[src/rtl/ev22_pkg.sv]
// Shared definitions for the EV22 sequencer: FSM states, opcode class
// match constants and instruction-register field positions.
package ev22_pkg;

  typedef enum logic [1:0] {
    FETCH = 2'd0,
    EXEC  = 2'd1,
    MEM   = 2'd2,
    FAULT = 2'd3
  } state_t;

  localparam int OPC_HI = 23;
  localparam int OPC_LO = 16;
  localparam int RI_HI  = 9;
  localparam int RI_LO  = 5;
  localparam int RJ_HI  = 4;
  localparam int RJ_LO  = 0;

  localparam logic [7:0] JMP_MASK = 8'hF8;
  localparam logic [7:0] JMP_VAL  = 8'h20;
  localparam logic [7:0] JZE_MASK = 8'hF8;
  localparam logic [7:0] JZE_VAL  = 8'h28;
  localparam logic [7:0] JNE_MASK = 8'hF8;
  localparam logic [7:0] JNE_VAL  = 8'h30;
  localparam logic [7:0] JCY_MASK = 8'hF8;
  localparam logic [7:0] JCY_VAL  = 8'h38;
  localparam logic [7:0] BSR_MASK = 8'hFC;
  localparam logic [7:0] BSR_VAL  = 8'h1C;
  localparam logic [7:0] RET_MASK = 8'hFF;
  localparam logic [7:0] RET_VAL  = 8'h41;

  function automatic logic op_match(input logic [7:0] op,
                                    input logic [7:0] mask,
                                    input logic [7:0] val);
    return (op & mask) == val;
  endfunction

endpackage

[src/rtl/ev22_return_stack.sv]
// Subroutine return-address stack, RS_DEPTH entries of PW bits; push/pop take
// effect at the clock edge, dout shows the top entry combinationally.
module ev22_return_stack
  import ev22_pkg::*;
#(
  parameter int PW       = 10,
  parameter int RS_DEPTH = 4
) (
  input  logic          clk,
  input  logic          reset,
  input  logic          push,
  input  logic          pop,
  input  logic [PW-1:0] din,
  output logic [PW-1:0] dout,
  output logic          full,
  output logic          empty
);

  localparam int AW = $clog2(RS_DEPTH);

  logic [PW-1:0] mem [RS_DEPTH];
  logic [AW:0]   sp;
  logic [AW-1:0] wr_idx;
  logic [AW-1:0] top_idx;

  assign wr_idx  = sp[AW-1:0];
  assign top_idx = wr_idx - AW'(1);
  assign full    = (sp == (AW+1)'(RS_DEPTH));
  assign empty   = (sp == '0);
  assign dout    = mem[top_idx];

  // Only the pointer is reset; stale entries are unreachable once sp is 0.
  always_ff @(posedge clk) begin
    if (reset) begin
      sp <= '0;
    end else if (push && !full) begin
      sp <= sp + (AW+1)'(1);
    end else if (pop && !empty) begin
      sp <= sp - (AW+1)'(1);
    end
  end

  always_ff @(posedge clk) begin
    if (push && !full) begin
      mem[wr_idx] <= din;
    end
  end

endmodule

[src/rtl/ev22_sequencer.sv]
// EV22 instruction sequencer: fetch/exec/mem FSM, 2 cycles per instruction (3 for
// memory ops) with zero-wait memories; each missing imem/dmem ack stalls one cycle.
module ev22_sequencer
  import ev22_pkg::*;
#(
  parameter int PW       = 10,
  parameter int IW       = 24,
  parameter int RS_DEPTH = 4,
  parameter int RESET_PC = 0
) (
  input  logic          clk,
  input  logic          reset,
  output logic [PW-1:0] imem_addr,
  output logic          imem_req,
  input  logic          imem_ack,
  input  logic [IW-1:0] imem_data,
  output logic [7:0]    opcode,
  output logic [4:0]    ri,
  output logic [4:0]    rj,
  input  logic          mr,
  input  logic          mw,
  output logic          dmem_req,
  input  logic          dmem_ack,
  input  logic          zero_i,
  input  logic          w15_i,
  input  logic          cy_i,
  output logic          exec_en,
  output logic [PW-1:0] pc,
  output logic          fault
);

  state_t        state;
  state_t        state_nxt;
  logic [IW-1:0] ir;
  logic [PW-1:0] pc_nxt;
  logic [PW-1:0] pc_inc;
  logic [PW-1:0] x_fld;
  logic          commit;
  logic          rs_push;
  logic          rs_pop;
  logic          rs_full;
  logic          rs_empty;
  logic [PW-1:0] rs_dout;
  logic          is_jmp;
  logic          is_jze;
  logic          is_jne;
  logic          is_jcy;
  logic          is_bsr;
  logic          is_ret;
  logic          take_jump;
  logic          unused_ir;

  assign opcode    = ir[OPC_HI:OPC_LO];
  assign ri        = ir[RI_HI:RI_LO];
  assign rj        = ir[RJ_HI:RJ_LO];
  assign x_fld     = ir[PW-1:0];
  assign pc_inc    = pc + PW'(1);
  assign unused_ir = ^ir[OPC_LO-1:RI_HI+1];

  assign is_jmp = op_match(opcode, JMP_MASK, JMP_VAL);
  assign is_jze = op_match(opcode, JZE_MASK, JZE_VAL);
  assign is_jne = op_match(opcode, JNE_MASK, JNE_VAL);
  assign is_jcy = op_match(opcode, JCY_MASK, JCY_VAL);
  assign is_bsr = op_match(opcode, BSR_MASK, BSR_VAL);
  assign is_ret = op_match(opcode, RET_MASK, RET_VAL);

  assign take_jump = is_jmp | (is_jze & zero_i) | (is_jne & ~w15_i) | (is_jcy & cy_i);

  always_comb begin
    state_nxt = state;
    pc_nxt    = pc;
    commit    = 1'b0;
    rs_push   = 1'b0;
    rs_pop    = 1'b0;
    case (state)
      FETCH: begin
        if (imem_ack) state_nxt = EXEC;
      end
      EXEC: begin
        state_nxt = FETCH;
        // Control-flow opcodes take priority so a stray mr/mw cannot divert them.
        if (is_bsr) begin
          if (rs_full) begin
            state_nxt = FAULT;
          end else begin
            rs_push = 1'b1;
            commit  = 1'b1;
            pc_nxt  = pc + x_fld;
          end
        end else if (is_ret) begin
          if (rs_empty) begin
            state_nxt = FAULT;
          end else begin
            rs_pop = 1'b1;
            commit = 1'b1;
            pc_nxt = rs_dout;
          end
        end else if (mr | mw) begin
          state_nxt = MEM;
        end else begin
          commit = 1'b1;
          pc_nxt = take_jump ? x_fld : pc_inc;
        end
      end
      MEM: begin
        if (dmem_ack) begin
          commit    = 1'b1;
          pc_nxt    = pc_inc;
          state_nxt = FETCH;
        end
      end
      FAULT: begin
        state_nxt = FAULT;
      end
    endcase
  end

  always_ff @(posedge clk) begin
    if (reset) begin
      state <= FETCH;
      pc    <= PW'(RESET_PC);
      ir    <= '0;
    end else begin
      state <= state_nxt;
      pc    <= pc_nxt;
      if (state == FETCH && imem_ack) begin
        ir <= imem_data;
      end
    end
  end

  ev22_return_stack #(
    .PW       (PW),
    .RS_DEPTH (RS_DEPTH)
  ) u_rs (
    .clk   (clk),
    .reset (reset),
    .push  (rs_push),
    .pop   (rs_pop),
    .din   (pc_inc),
    .dout  (rs_dout),
    .full  (rs_full),
    .empty (rs_empty)
  );

  // Strobes are masked in the reset cycle so an abandoned access never commits.
  assign imem_addr = pc;
  assign imem_req  = (state == FETCH) & ~reset;
  assign dmem_req  = (state == MEM) & ~reset;
  assign exec_en   = commit & ~reset;
  assign fault     = (state == FAULT);

endmodule

[config.mk]
export PLATFORM = ihp-sg13g2
export DESIGN_NAME = ev22_sequencer
export DESIGN_NICKNAME = d
export VERILOG_FILES = /design/src/rtl/ev22_pkg.sv /design/src/rtl/ev22_return_stack.sv /design/src/rtl/ev22_sequencer.sv
export SDC_FILE = /design/constraint.sdc
export NUM_CORES = 1
export LEC_CHECK = 0
export BUFFER_PORTS_ARGS = -buffer_cell sg13g2_buf_2
export CAP_MARGIN = 20
export CORE_MARGIN = 24
export CORE_UTILIZATION = 58
export CTS_BUF_LIST = sg13g2_buf_16
export DETAILED_ROUTE_END_ITERATION = 10
export PLACE_DENSITY = 0.82
export SLEW_MARGIN = 25
export SYNTH_ARGS = -nofsm -noshare
export SYNTH_HDL_FRONTEND = slang
export SYNTH_SLANG_ARGS = --single-unit
[constraint.sdc]
create_clock -name clk -period 2.2 [get_ports clk]
set_input_delay 0.11 -clock clk [delete_from_list [all_inputs] [get_ports clk]]
set_output_delay 0.11 -clock clk [all_outputs]
set_load 0.01 [all_outputs]
Word level (Yosys, flattened, before mapping). Memory sizes are Yosys's and may differ from the RTL's. Cells that the tools add are included.

Equal/unequal tests: 15. $add $sub $neg: 5. Mux-type cells: 32. Reduce and logical (&&, ||, !) cells: 11. Bitwise gates (word level): 12.

Operators with widths (number): $mux W10 (7); $eq A5 B3 Y1 const B (4); $pmux W10 S2 (1); $mux W2 (7); $mux W1 (13); $add A10 B1 Y10 const B (1); $add A10 B10 Y10 (1); $eq A8 B7 Y1 const B (1); $ne A4 B4 Y1 const B (2); $pmux W2 S4 (1); $and A1 B1 Y1 (6); $eq A6 B3 Y1 const B (1); $mux W3 (2); $reduce_and A5 Y1 (1); $eq A2 B2 Y1 const B (2); $ne A2 B2 Y1 const B (2); $or A1 B1 Y1 (4); $reduce_bool A2 Y1 (2); $add A3 B1 Y3 const B (1); $eq A3 B3 Y1 const B (1); $logic_and A1 B1 Y1 (3); $logic_not A3 Y1 (1); $ne A3 B3 Y1 const B (1); $sub A3 B1 Y3 const B (1); other kinds (7) (9).

Memories kept: 1. Bits in registers: 39. Bits in writable memories: 40. Bits of input ports: 33. Logic and storage cells: 80. Output and inout bits: 42.

Memories: u_rs.mem (words 4, width 10, read ports 1, clocked after Yosys merged registers in 0, write ports 1, RTL line ev22_return_stack.sv:21) `logic [PW-1:0] mem [RS_DEPTH];`.

Longest topological paths before layout. Gate-level depths: netlist of the first run.

Word-level depth: 10. Gate-level depth with buffers: 10. Mapped depth without buffers: 9.

By module. A second synthesis of the first run with hierarchy kept.

Cells, all modules: 501. Area, all modules: 8398.7 µm².

By module, submodules not included: ev22_sequencer (instances 1, sequential area each 1469.7 µm², cells an instance 374, area an instance 4748.1 µm²); ev22_return_stack (instances 1, sequential area each 2106.5 µm², cells an instance 127, area an instance 3650.6 µm²).

Worst setup path before layout of the first run. No wires, ideal clock.

Path type: register to register. From: reg pc[0], in the netlist imem_addr[0]. To: reg pc[8], in the netlist imem_addr[8]. Slack: 0.626 ns. Period minus slack after synthesis: 1.574 ns. Buffers on the path: 1. Setup time: 0.124 ns. Data arrival time: 1.450 ns. Cell stages (with the launch flop): 11. Data required time: 2.076 ns. Cells stage by stage: dfrbpq_1 buf_16 nand4_1 nor3_2 nand3_1 xor2_1 a21oi_2 nand2_2 nand4_1 nand3_1 a21oi_2.

Cells in the longest elaborated chain, start to end: 6. Elaborated cells on any way between the ends: 9. Classes of those cells: 2 x add/sub; 7 x mux.

Ends and longest elaborated chain: start: declaration (RTL line ev22_sequencer.sv:28) `output logic [PW-1:0] pc,`; start signal: assignment (RTL line ev22_sequencer.sv:121) `pc <= PW'(RESET_PC);`; start signal: assignment (RTL line ev22_sequencer.sv:125) `pc <= pc_nxt;`; $add A10 B1 Y10 (RTL line ev22_sequencer.sv:57) `assign pc_inc = pc + PW'(1);`; $mux W10 (RTL line ev22_sequencer.sv:102) `pc_nxt = take_jump ? x_fld : pc_inc;`; $mux W10 (RTL line ev22_sequencer.sv:98) `end else if (mr | mw) begin`; $mux W10 (RTL line ev22_sequencer.sv:90) `end else if (is_ret) begin`; $mux W10 (RTL line ev22_sequencer.sv:82) `if (is_bsr) begin`; $pmux W10 S2 * (RTL line ev22_sequencer.sv:75) `case (state)`.

Every way passes the cells marked *; elsewhere a longest branch is shown, timed or not. The select of a mux whose other input is x is not followed. A chain may end at the register's enable or synchronous reset.

Worst setup path after layout of the first run.
From: reg pc[0], in the netlist imem_addr[0]. To: reg pc[6], in the netlist imem_addr[6].

The elaborated chain is that of the path after synthesis.

==> results.txt, run 1 <==
The flow ran to the end, but the final reports show violations. The checks that failed: fanout limit. The simple-gate share of the synthesized area works out to 21.4%. For the worst path required time, the log shows 2290 ps.

The number of port buffers was 68; the synthesis-stage register bit count was 73. The H-tree was split into 4 levels. The launch point of the worst reg-to-reg path was imem_addr[0].

The routed layout has 4196 vias. Along the worst path, the maximum fanout reaches 5. Traced cell by cell, the critical path runs through buf_1, nand4_1, nor3_2, xnor2_1, nand2b_1, o21ai_1, nor3_1, a221oi_1, a21o_1, a221oi_1. The number of max-fanout violations in the final report is 1, and the peak per-stage delay on the critical path is 320 ps.

The count of endpoints failing hold in the final timing report was 0; the violation count after the first detailed-route iteration was 318. In this run the standard cell core region covers 13400 µm². Setup slack on the worst reg-to-reg path comes out at 360 ps.

For the pin with the worst max-slew slack, the measured transition is 411 ps. The clock arrives with 11.2 ps of skew. Summing every instance area after synthesis gives 8190 µm². In this run the tightest slew margin relative to its limit is 83.6%.

From synthesis to final layout, the design area changed by 22.2%. At the end of routability-driven placement, the weighted congestion stood at 0.546. After detailed routing, the number of vias per cell comes to 6.04. The dominant delay contributor by cell family on the critical path is simple AND/OR/NAND/NOR gates. The first-pass detailed-route iteration total was 5; the total power density per cell area was 366 nW/µm². The tightest min-delay check is of the input port to register type.

Once detailed placement completed, the half-perimeter wirelength came to 12900 µm. The worst path needs 1840 ps of the cycle, external delays included. Buffers inserted during clock tree synthesis total 17. The tools report the antenna diode count as 0. Combinational logic is responsible for 6.1% of the overall power. After detailed routing, the average wire length per cell comes to 24.0 µm. The site row count is 30.

The Yosys warning count is 1. Across every metal layer, demand over resource in global routing totals 8.20%. The parity-gate share of the synthesized area counting xor and xnor cells is 4.96%, and the share of cells above drive strength 1 is 13.5%.

The number of sinks handled by clock tree synthesis was 73; the chip width was 167 µm. The final-report setup violation count is 0. The worst-case IR drop observed on VDD is 14.8 mV. The run gives 27800 µm² as the area of the die. The kind of start point of the critical path was a register. Synthesis produced 536 cells. Measured against the total synthesized area, the mux share comes to 7.09%. The wire length of the first global-routing pass was 26800 µm.

The most common cell after layout, fill and taps aside was sg13g2_nand2_1. After the last flow step, the layout net total stands at 723. TritonCTS built the clock tree. Measured in cells, the most critical reg-to-reg path has a length of 10.

For this configuration, the core starts out at a cell density of 60.9%. The synthesized netlist devotes 15.4% of its cell area to compound gates. Number of cells on the critical path: 10. The worst setup path is captured at a register. The most critical setup path has its endpoint at imem_addr[6]. The number of nets with antenna violations after routing is 0, and the final sum of negative setup slack is 0 ps.

Registers are responsible for 50.7% of the overall power. The netlist uses 34 different library cells. The logs give 0 for the buffer count from post-CTS setup fixing and 17 for the pin count of the biggest net entering global routing. For this design the static power due to leakage is 286 nW.

The initial antenna violation count is 0. In this run the power spent charging and discharging nets is 0.621 mW. The clock passes through at most 2 buffers.

In this run the count of I/O pins placed on the die edge is 75. The placed instances occupy a cell area of 9200 µm². The run gives 68.0 ps as the worst slack on hold paths. For this design, the slowest cell found on the critical path is sg13g2_xnor2_1. The root buffer cell chosen for the clock tree is sg13g2_buf_16.

In this run the critical register-to-register path is captured at imem_addr[6]. The remaining routing DRC violations was 0. The total overflow left after global routing is 0. Summing the sequential cell areas from Yosys gives 43.7% of the chip area. The vertical die dimension came out at 167 µm. In this run, post-CTS repair resized a total of 0 instances.

Leaving out fill and tap cells, the most frequent cells in the layout are 103 x sg13g2_nand2_1, 73 x sg13g2_dfrbpq_1, 73 x sg13g2_tiehi. The tools report the clock latency on the worst-skew pair as 220 ps. Type of the worst setup path: register to register. The final layout contains routed wiring with a total length of 16700 µm. The maximum achievable frequency is 0.544 GHz. By area, the combinational part of the netlist is dominated by simple AND/OR/NAND/NOR gates.

Net switching is 16.9% of the power. Across the run, the number of max-cap violations was 0. The cell seen most often among critical-path stages is sg13g2_a221oi_1. Synthesized area per cell: 15.3 µm². The tools report the number of global-route vias before repair as 4165. The buffer and inverter count on the worst path is 1, and the clock transition at the register clock pins on the worst setup and hold paths after CTS is 20 ps.

Total internal power: 3.05 mW. After layout, the worst path uses 83.6% of the clock period. Data arrives at the worst endpoint at 1930 ps.

Tracing the worst setup path back leads to its startpoint at imem_addr[0]. Of the total power, the clock network draws 43.2%. After clock tree synthesis, the flow added hold-fix buffers numbering 0.

The run gives 10000 µm² as the post-route cell area. Setup repair after global routing left no endpoint under its margin. The flow inserted 0 tap cells. For the final max-slew violation count, the log shows 0.
==> cells in the mapped netlist <==
master,instances,area (µm²)
sg13g2_nand2_1,103,748
sg13g2_dfrbpq_1,73,3580
sg13g2_o21ai_1,63,572
sg13g2_buf_1,46,334
sg13g2_a21oi_1,42,381
sg13g2_nor2_1,33,240
sg13g2_xnor2_1,20,290
sg13g2_inv_1,16,87.1
sg13g2_nand3_1,16,145
sg13g2_mux2_1,11,200
sg13g2_mux4_1,10,381
sg13g2_nand4_1,10,109
sg13g2_nor3_1,10,90.7
sg13g2_a221oi_1,9,131
sg13g2_nor2b_1,9,81.6
sg13g2_and2_1,8,72.6
sg13g2_xor2_1,8,116
sg13g2_a21o_1,7,88.9
sg13g2_buf_2,7,63.5
sg13g2_a21oi_2,4,58.1
sg13g2_nand2b_1,4,36.3
sg13g2_a22oi_1,3,32.5
sg13g2_and4_1,3,43.5
sg13g2_buf_8,3,70.8
sg13g2_nand3b_1,3,38.1
sg13g2_or2_1,3,27.2
sg13g2_or3_1,3,38.1
sg13g2_and3_1,2,25.4
sg13g2_nand2_2,2,21.8
sg13g2_and3_2,1,12.7
sg13g2_buf_16,1,45.4
sg13g2_nor3_2,1,16.3
sg13g2_nor4_1,1,10.9
sg13g2_tiehi,1,7.26
==> layout make-up <==
cell class | count | area, µm²
repair buffers | 120 | 996
multi-input cells | 389 | 4010
flip-flops and latches | 73 | 3580
clock buffers | 17 | 771
tie cells | 73 | 530
inverters | 16 | 87.1
fillers | 571 | 3440
clock inverters | 7 | 38.1
==> per-layer routing <==
metal,vias up,wire length [µm],global-route usage (%)
Metal3,179,6870,12.0
Metal5,-,0,0
Metal4,0,1010,0.111
Metal2,1895,8790,21.8
Metal1,2122,-,-
==> stage by stage <==
| step | setup slack [ps] | utilization (%) | total power, mW | cells |
|---|---|---|---|---|
| after floorplan | 626 | - | 2.02 | 608 |
| after global placement | 481 | 68.4 | 2.08 | 671 |
| after detailed placement | 439 | 68.4 | 2.09 | 671 |
| after CTS | 387 | 74.4 | 3.68 | 695 |
| after global routing | 136 | 74.4 | 3.76 | 695 |
| final | 360 | 74.4 | 3.67 | 695 |
==> worst min path at each step <==
stage | from | to | slack [ps] | cells past startpoint
global placement | u_rs.mem[2][1] | u_rs.mem[2][1] | 270 | 2
detailed placement | u_rs.mem[1][8] | u_rs.mem[1][8] | 280 | 2
global route | imem_data[1] | ir[1] | 50 | 3
floorplan | imem_data[0] | ir[0] | 220 | 2
finish | imem_data[1] | ir[1] | 70 | 3
CTS | imem_data[1] | ir[1] | 50 | 3
==> sequential cells by signal (all words and copies together), names as in the netlist <==
signal     flops
u_rs.mem      40
ir            18
imem_addr     10
u_rs.sp        3
state          2
==> tightest hold or removal path, cell delays in order <==
cell	delay (ps)
sg13g2_buf_2	60
sg13g2_nand2_1	30
sg13g2_a21oi_1	50
==> power by group through the flow <==
stage	sequential [mW]	clock, mW	combinational [mW]
2_1_floorplan	1.87	0	0.148
3_3_place_gp	1.87	0	0.212
3_5_place_dp	1.87	0	0.219
4_1_cts	1.86	1.60	0.221
5_1_grt	1.86	1.65	0.250
6_report	1.86	1.58	0.225
==> cells by family (layout without fill, tap and decap cells) <==
group / Yosys count / after routing
and+or+nand+nor: 212 / 212
xor gates and xnor gates: 28 / 28
other: 1 / 73
DFF: 73 / 73
muxes: 21 / 21
AOI/OAI and AO/OA: 128 / 128
buffers and inverters: 73 / 160
(Power assumes the default switching activity.)
==> run 2: changes to the inputs <==
==> constraint.sdc (replaced) <==
create_clock -name clk -period 1.9 [get_ports clk]
set_input_delay 0.095 -clock clk [delete_from_list [all_inputs] [get_ports clk]]
set_output_delay 0.095 -clock clk [all_outputs]
set_load 0.01 [all_outputs]
==> run 2 against run 1 <==
The flow still finishes with violations (fanout limit). Routed wire length rose by 2.5%. Non-clock buffer count rose by 2. Final cell count grew 0.29%. Register-to-register slack lost 180 ps. Hold slack got worse by 11 ps. Sequential power is 16% higher. Via count is 0.24% higher. Sequential share of layout area down 0.052 points. Worst setup slack worse by 180 ps. Clock power up 16%. First-iteration DRC count decreased by 11%. Highest routed layer is now Metal5. Critical path depth fell by 1.
==> results.txt, run 2 (synthesized netlist as in run 1, its figures left out) <==
The flow ran to the end, but the final reports show violations. The final reports fail on fanout limit. Dividing the detail-routed wire length by the instance count gives 24.5 µm. Combinational fraction of design power: 6.1%.

For the number of nets with antenna violations after routing, the log shows 0. Via count of the routed design: 4206. Dividing total power by cell area gives a power density of 423 nW/µm².

First-pass detailed-route iteration total: 5. Cell at the root of the clock tree: sg13g2_buf_16. Fill cells in the final layout number 580.

The worst path in the final design needs a cycle of 1720 ps, including I/O delays and setup. The slew at the pin with the worst max-slew slack was 362 ps. TritonCTS built the clock tree. For the number of global-route vias before repair, the log shows 4116.

The register ranked first by flip-flop count was u_rs.mem. In this run, the number of DRC markers left after iteration 0 of detailed routing was 282. The clock network burns 43.1% of the power. The run gives 0 as the total overflow reported by the global router. The clock latency on the worst-skew pair is 210 ps.

For the count of endpoints failing hold in the final timing report, the log shows 0. The tree built by TritonCTS fans out to 73 sinks. The area growth from synthesis to layout is 22.3%. The vertical die dimension works out to 167 µm. The type of the worst setup path is register to register.

The tools report the top-level port count as 75. At the worst endpoint, the arrival time is 1800 ps. Walking the worst path, the cells encountered are nand4_1, and4_1, nand3_1, a221oi_1, or3_1, a21o_1, nand3_1, a221oi_1, o21ai_1.

0 antenna diodes ended up in the layout. The tools report the remaining routing DRC violations as 0. The buffer count from post-CTS setup fixing is 0. The worst pin sits at a relative slew slack of 85.6%. In the final layout, the share of cells above drive strength 1 is 13.5%. The final layout contains routed wiring with a total length of 17100 µm. The number of clock buffers inserted by TritonCTS was 17; the post-detailed-route via-to-cell ratio was 6.03. Cell internal power was estimated by the tool at 3.53 mW. Static leakage power: 283 nW. Row generation in the floorplan step produced 30 rows. The hold-fix buffer count after cts is 0. The top fanout value on the critical path was 8; the wire length of the first global-routing pass was 27300 µm. The tools report the critical path capture point type as a register.

The design received a total of 0 well taps at floorplan. The die covers 27800 µm². The run gives 0.544 as the global placer's final weighted congestion.

The pin count of the biggest net entering global routing is 17. Kind of start point of the critical path: a register. The peak per-stage delay on the critical path is 270 ps. The clock transition at the register clock pins on the worst setup and hold paths after CTS was 20 ps. Net switching is 16.8% of the power.

Switching power summed over all nets: 0.713 mW. The floorplan step set the die width to 167 µm. The register with the most flip-flops in the layout has 40 of them. The logs give 0 ps for the final sum of negative setup slack and 8.34% for the global-route usage over all layers.

At the worst endpoint, the required time is 1990 ps. The largest individual stage delay along the critical path comes from the cell sg13g2_a221oi_1. The portion of the clock cycle consumed by the worst path in the final layout came out at 90.3%.

The most common cell after layout, fill and taps aside is sg13g2_nand2_1. The number of cells upsized or downsized after cts is 0, and the final max-slew violation count is 0. The number of instances in the placed design was 672; the maximum clock path buffer count was 2. After the flow finishes, the layout carries non-filler instances totaling 697. Sequential cells burn 50.8% of the power. In the layout the commonest cells are 103 x sg13g2_nand2_1, 73 x sg13g2_dfrbpq_1, 73 x sg13g2_tiehi. The logs give 0 for the max-capacitance violation count and 13400 µm² for the core footprint. Between clock sinks in the finished design, the worst skew comes to 2.95 ps.

The count of buffers added on input and output ports is 68. The highest ir drop seen on vdd was 9.56 mV. Setup violations remaining at the end of the flow were counted as 0. The starting density of the core was 60.9%. The logs give 4 for the CTS H-tree depth and 0 for the initial antenna violation count. Derived from the worst setup path, the maximum achievable clock frequency is 0.583 GHz.

The HPWL after detailed placement is 13100 µm. Net count reported at finish: 725. The path category of the worst min-delay check was input port to register. The tools report the number of max-fanout violations in the final report as 1.
==> run 2: cell types whose count changed in the layout (fill, tap and decap cells not counted), sizes merged <==
cell  previous run  this run
buf            137       139
==> run 2: final cells by class <==
| class | count | area [µm²] | area share, % |
|---|---|---|---|
| timing repair buffer | 122 | 1010 | 10.1 |
| sequential | 73 | 3580 | 35.7 |
| multi-input combinational | 389 | 4010 | 40.0 |
| clock inverter | 7 | 38.1 | 0.380 |
| inverter | 16 | 87.1 | 0.869 |
| clock buffer | 17 | 771 | 7.70 |
| tie | 73 | 530 | 5.29 |
==> run 2: critical path: cells and delay by family (launching register included) <==
family	cells	cell delay, ps
AND/OR/NAND/NOR	5	680
AO/OA/AOI/OAI	4	650
flip-flops	1	250
==> run 2: metrics by stage <==
| stage | setup WS [ps] | instance area [µm²] | power, mW | util [%] | hold WS, ps |
|---|---|---|---|---|---|
| 5_1_grt | -11.0 | 10000 | 4.36 | 74.5 | 37.7 |
| 2_1_floorplan | 326 | 8710 | 2.33 | - | 201 |
| 4_1_cts | 187 | 10000 | 4.26 | 74.5 | 43.1 |
| 3_5_place_dp | 268 | 9200 | 2.42 | 68.4 | 274 |
| 6_report | 185 | 10000 | 4.24 | 74.5 | 57.1 |
| 3_3_place_gp | 322 | 9200 | 2.41 | 68.4 | 267 |
==> run 2: final timing paths <==
path / start / to / slack [ps] / cells after the start
hold / removal: imem_data[19] / ir[19] / 60 / 3
setup / recovery: ir[2] / imem_addr[9] / 180 / 9
hold reg to reg: u_rs.mem[2][7] / u_rs.mem[2][7] / 280 / 2
setup reg to reg: ir[2] / imem_addr[9] / 180 / 9
==> run 2: power by group through the flow <==
stage / Clock (mW) / Sequential [mW] / Combinational (mW)
after floorplan: 0 / 2.16 / 0.172
after global placement: 0 / 2.17 / 0.244
after detailed placement: 0 / 2.17 / 0.252
after CTS: 1.85 / 2.15 / 0.255
after global routing: 1.92 / 2.16 / 0.288
final: 1.83 / 2.15 / 0.258
==> run 2: metal layers <==
| metal | GRT usage [%] | routed length [µm] | vias up |
|---|---|---|---|
| Metal1 | - | - | 2122 |
| Metal5 | 0 | 6 | - |
| Metal2 | 22.8 | 9310 | 1910 |
| Metal3 | 11.8 | 6900 | 172 |
| Metal4 | 0.0318 | 862 | 2 |
==> run 3: changes to the inputs <==
--- a/config.mk
+++ b/config.mk
@@ -12,6 +12,7 @@
 export CTS_BUF_LIST = sg13g2_buf_16
 export DETAILED_ROUTE_END_ITERATION = 10
 export PLACE_DENSITY = 0.82
+export SETUP_SLACK_MARGIN = 0.5
 export SLEW_MARGIN = 25
 export SYNTH_ARGS = -nofsm -noshare
 export SYNTH_HDL_FRONTEND = slang
==> run 3 against run 2 <==
The run still ends with fanout limit unresolved. Power increased by 1.5%. Register-to-register slack improved by 110 ps. Critical path type unchanged. Clock power about the same. Sequential power about the same. Routed wire length increased by 12%. Clock-buffer cell count unchanged.
==> results.txt, run 3 (synthesized netlist as in run 1, its figures left out) <==
The die is 167 µm wide. For this design the ratio of total power to cell area is 403 nW/µm². Registers are responsible for 50.2% of the overall power.

The run gives 0 as the tap cell instance count. Net switching is 17.3% of the power. The top fanout value on the critical path is 6, and the maximum clock path buffer count is 2.

The worst slack on hold paths is 47.7 ps, and the final max-slew violation count is 0. At the end of the flow, the number of nets in the layout was 769. Entering global routing, the biggest net connects 17 pins. The final wirelength came out at 19100 µm. Dividing the detail-routed wire length by the instance count gives 25.6 µm. Measured against its own limit, the worst slew margin works out to 89.3%. After floorplanning, the core was divided into 30 placement rows. The logs give 255 nW for the static leakage power and 2000 ps for the worst path required time. Routability-driven placement finished with a final weighted congestion of 0.523. Across all layers, the routed design uses 4591 vias. Setup repair after global routing could not meet its margin everywhere. The run gives 0 as the antenna diode count. Remaining routing DRC violations: 0.

Data on the critical path arrives at its endpoint at 1700 ps. For the CTS H-tree depth, the log shows 4. The number of clock buffers added by TritonCTS is 17.

The tools report the cell at the root of the clock tree as sg13g2_buf_16. Total overflow reported by the global router: 0. The library cells used most frequently in the layout, excluding fill and tap cells, are 100 x sg13g2_nand2_1, 81 x sg13g2_buf_2, 73 x sg13g2_tiehi, 73 x sg13g2_buf_1, 63 x sg13g2_o21ai_1. The top-level port count is 75, and the filler cell count is 539. Relative to the synthesized area, the layout overhead comes to 30.2%. For the violation count after the first detailed-route iteration, the log shows 400. The number of sinks handled by clock tree synthesis was 73; the max-capacitance violation count was 0. The combined flip-flop and latch cell area was 3600 µm²; the buffer and inverter count on the worst path was 3. TritonCTS built the clock tree. The clock transition at the register clock pins on the worst setup and hold paths after CTS is 30 ps, and the vertical die dimension is 167 µm. Kind of start point of the critical path: a register. The maximum achievable frequency is 0.622 GHz, and the combinational fraction of design power is 6.7%. Cell internal power was estimated by the tool at 3.56 mW. The clock network accounts for 43.1% of the total power. The register with the most flip-flops in the layout has 40 of them. Type of the worst setup path: register to register. For the pin with the worst max-slew slack, the measured transition is 267 ps. The final reports fail on fanout limit. Ranked by flip-flop count, first place goes to u_rs.mem. The area of the die is 27800 µm², and the share of cells above drive strength 1 is 21.1%.

Across the VDD grid, the largest voltage drop is 8.11 mV. The dominant delay contributor by cell family on the critical path is compound AO/OA/AOI/OAI gates. The tools report the largest clock skew in the final design as 12.4 ps. For the final-report setup violation count, the log shows 0. On the critical path, the stage with the largest delay is an instance of sg13g2_dfrbpq_2.

The critical path goes through buf_8, nand4_1, and4_1, nand3_1, buf_4, a221oi_1, buf_2, or3_1, a21o_1, nand3_1, a221oi_1, o21ai_1. The number of global-route vias before repair was 4260; the number of port buffers was 68. The flow ran to the end, but the final reports show violations.

The detail route stage leaves a number of antenna-violating nets equal to 0. The analysis attributes to net switching a power of 0.745 mW. The tools report the global-route usage over all layers as 8.81%. The largest single stage delay on the critical path is 200 ps. Summing all multi-input logic gate instances after layout gives 4120 µm². The first-pass detailed-route iteration total was 4. The first global-routing pass estimated 28700 µm of wire.

The worst path needs 1610 ps of the cycle, external delays included. The post-detailed-route via-to-cell ratio is 6.14, and the final sum of negative setup slack is 0 ps. The clock latency on the worst-skew pair is 220 ps. The initial antenna violation count was 0; the number of max-fanout violations in the final report was 1.

Core footprint: 13400 µm². The path class of the tightest hold or removal check is input port to register. The portion of the clock cycle consumed by the worst path in the final layout was 84.6%; the post-detailed-placement half-perimeter wirelength was 13400 µm. The tools report the count of endpoints failing hold in the final timing report as 0. Leaving out fill and tap cells, the most frequent cell in the layout is sg13g2_nand2_1. Starting density of the core: 60.9%.

Critical path capture point type: a register.
==> run 3: changes by cell type in the layout (fill, tap and decap cells not counted), moves of 7 or more <==
| cell | change |
|---|---|
| sg13g2_buf_4 | +7 |
| sg13g2_nor2_2 | +7 |
| sg13g2_nor2_1 | -7 |
| sg13g2_dfrbpq_2 | +12 |
| sg13g2_buf_2 | +12 |
| sg13g2_buf_1 | +20 |
| sg13g2_dfrbpq_1 | -12 |
==> run 3: layout make-up <==
class | instances | area share, %
Timing Repair Buffer | 166 | 13.9
Inverter | 16 | 0.850
Sequential cell | 73 | 33.7
Tie cell | 73 | 4.97
Clock buffer | 17 | 7.23
Multi-Input combinational cell | 389 | 38.6
Clock inverter | 14 | 0.714
==> run 3: final timing paths <==
kind,end,start,slack [ps],depth (start not counted)
setup / recovery,imem_addr[9],imem_addr[0],290,12
hold / removal,ir[6],imem_data[6],50,3
setup reg to reg,imem_addr[9],imem_addr[0],290,12
hold reg to reg,u_rs.mem[2][0],u_rs.mem[2][0],280,2
==> run 3: worst register-to-register path: cells and delay by family, from the launching register on <==
family | cells | stage delay, ps
buf+inv | 3 | 320
flops | 1 | 200
compound gates | 4 | 520
simple gates | 5 | 470
==> run 3: repair_timing <==
action	CTS	global route
hold buffers	0	0
pin swaps	29	18
setup buffers	21	21
gates resized for setup	32	28
setup endpoints to repair	40	42
==> run 3: layer usage <==
metal | track usage, % | routed length [µm] | vias to the layer above
Metal1 | - | - | 2236
Metal2 | 24.0 | 10100 | 2071
Metal3 | 12.6 | 7470 | 282
Metal4 | 0 | 1600 | 2
Metal5 | 0 | 14 | -
==> run 3: stage by stage <==
stage               instance area [µm²]  std cells  setup slack (ps)  total power [mW]  utilization, %
floorplan                          8770        608               437              2.34               -
global placement                   9240        675               264              2.41            68.7
detailed placement                 9240        675               185              2.42            68.7
CTS                               10400        727               336              4.29            77.3
global route                      10700        748               268              4.41            79.3
finish                            10700        748               293              4.30            79.3
==> run 3: power by group through the flow <==
stage	registers (mW)	logic [mW]	clock network, mW
6_report	2.16	0.288	1.86
2_1_floorplan	2.16	0.177	0
3_3_place_gp	2.17	0.243	0
4_1_cts	2.16	0.270	1.86
5_1_grt	2.16	0.318	1.93
3_5_place_dp	2.17	0.251	0
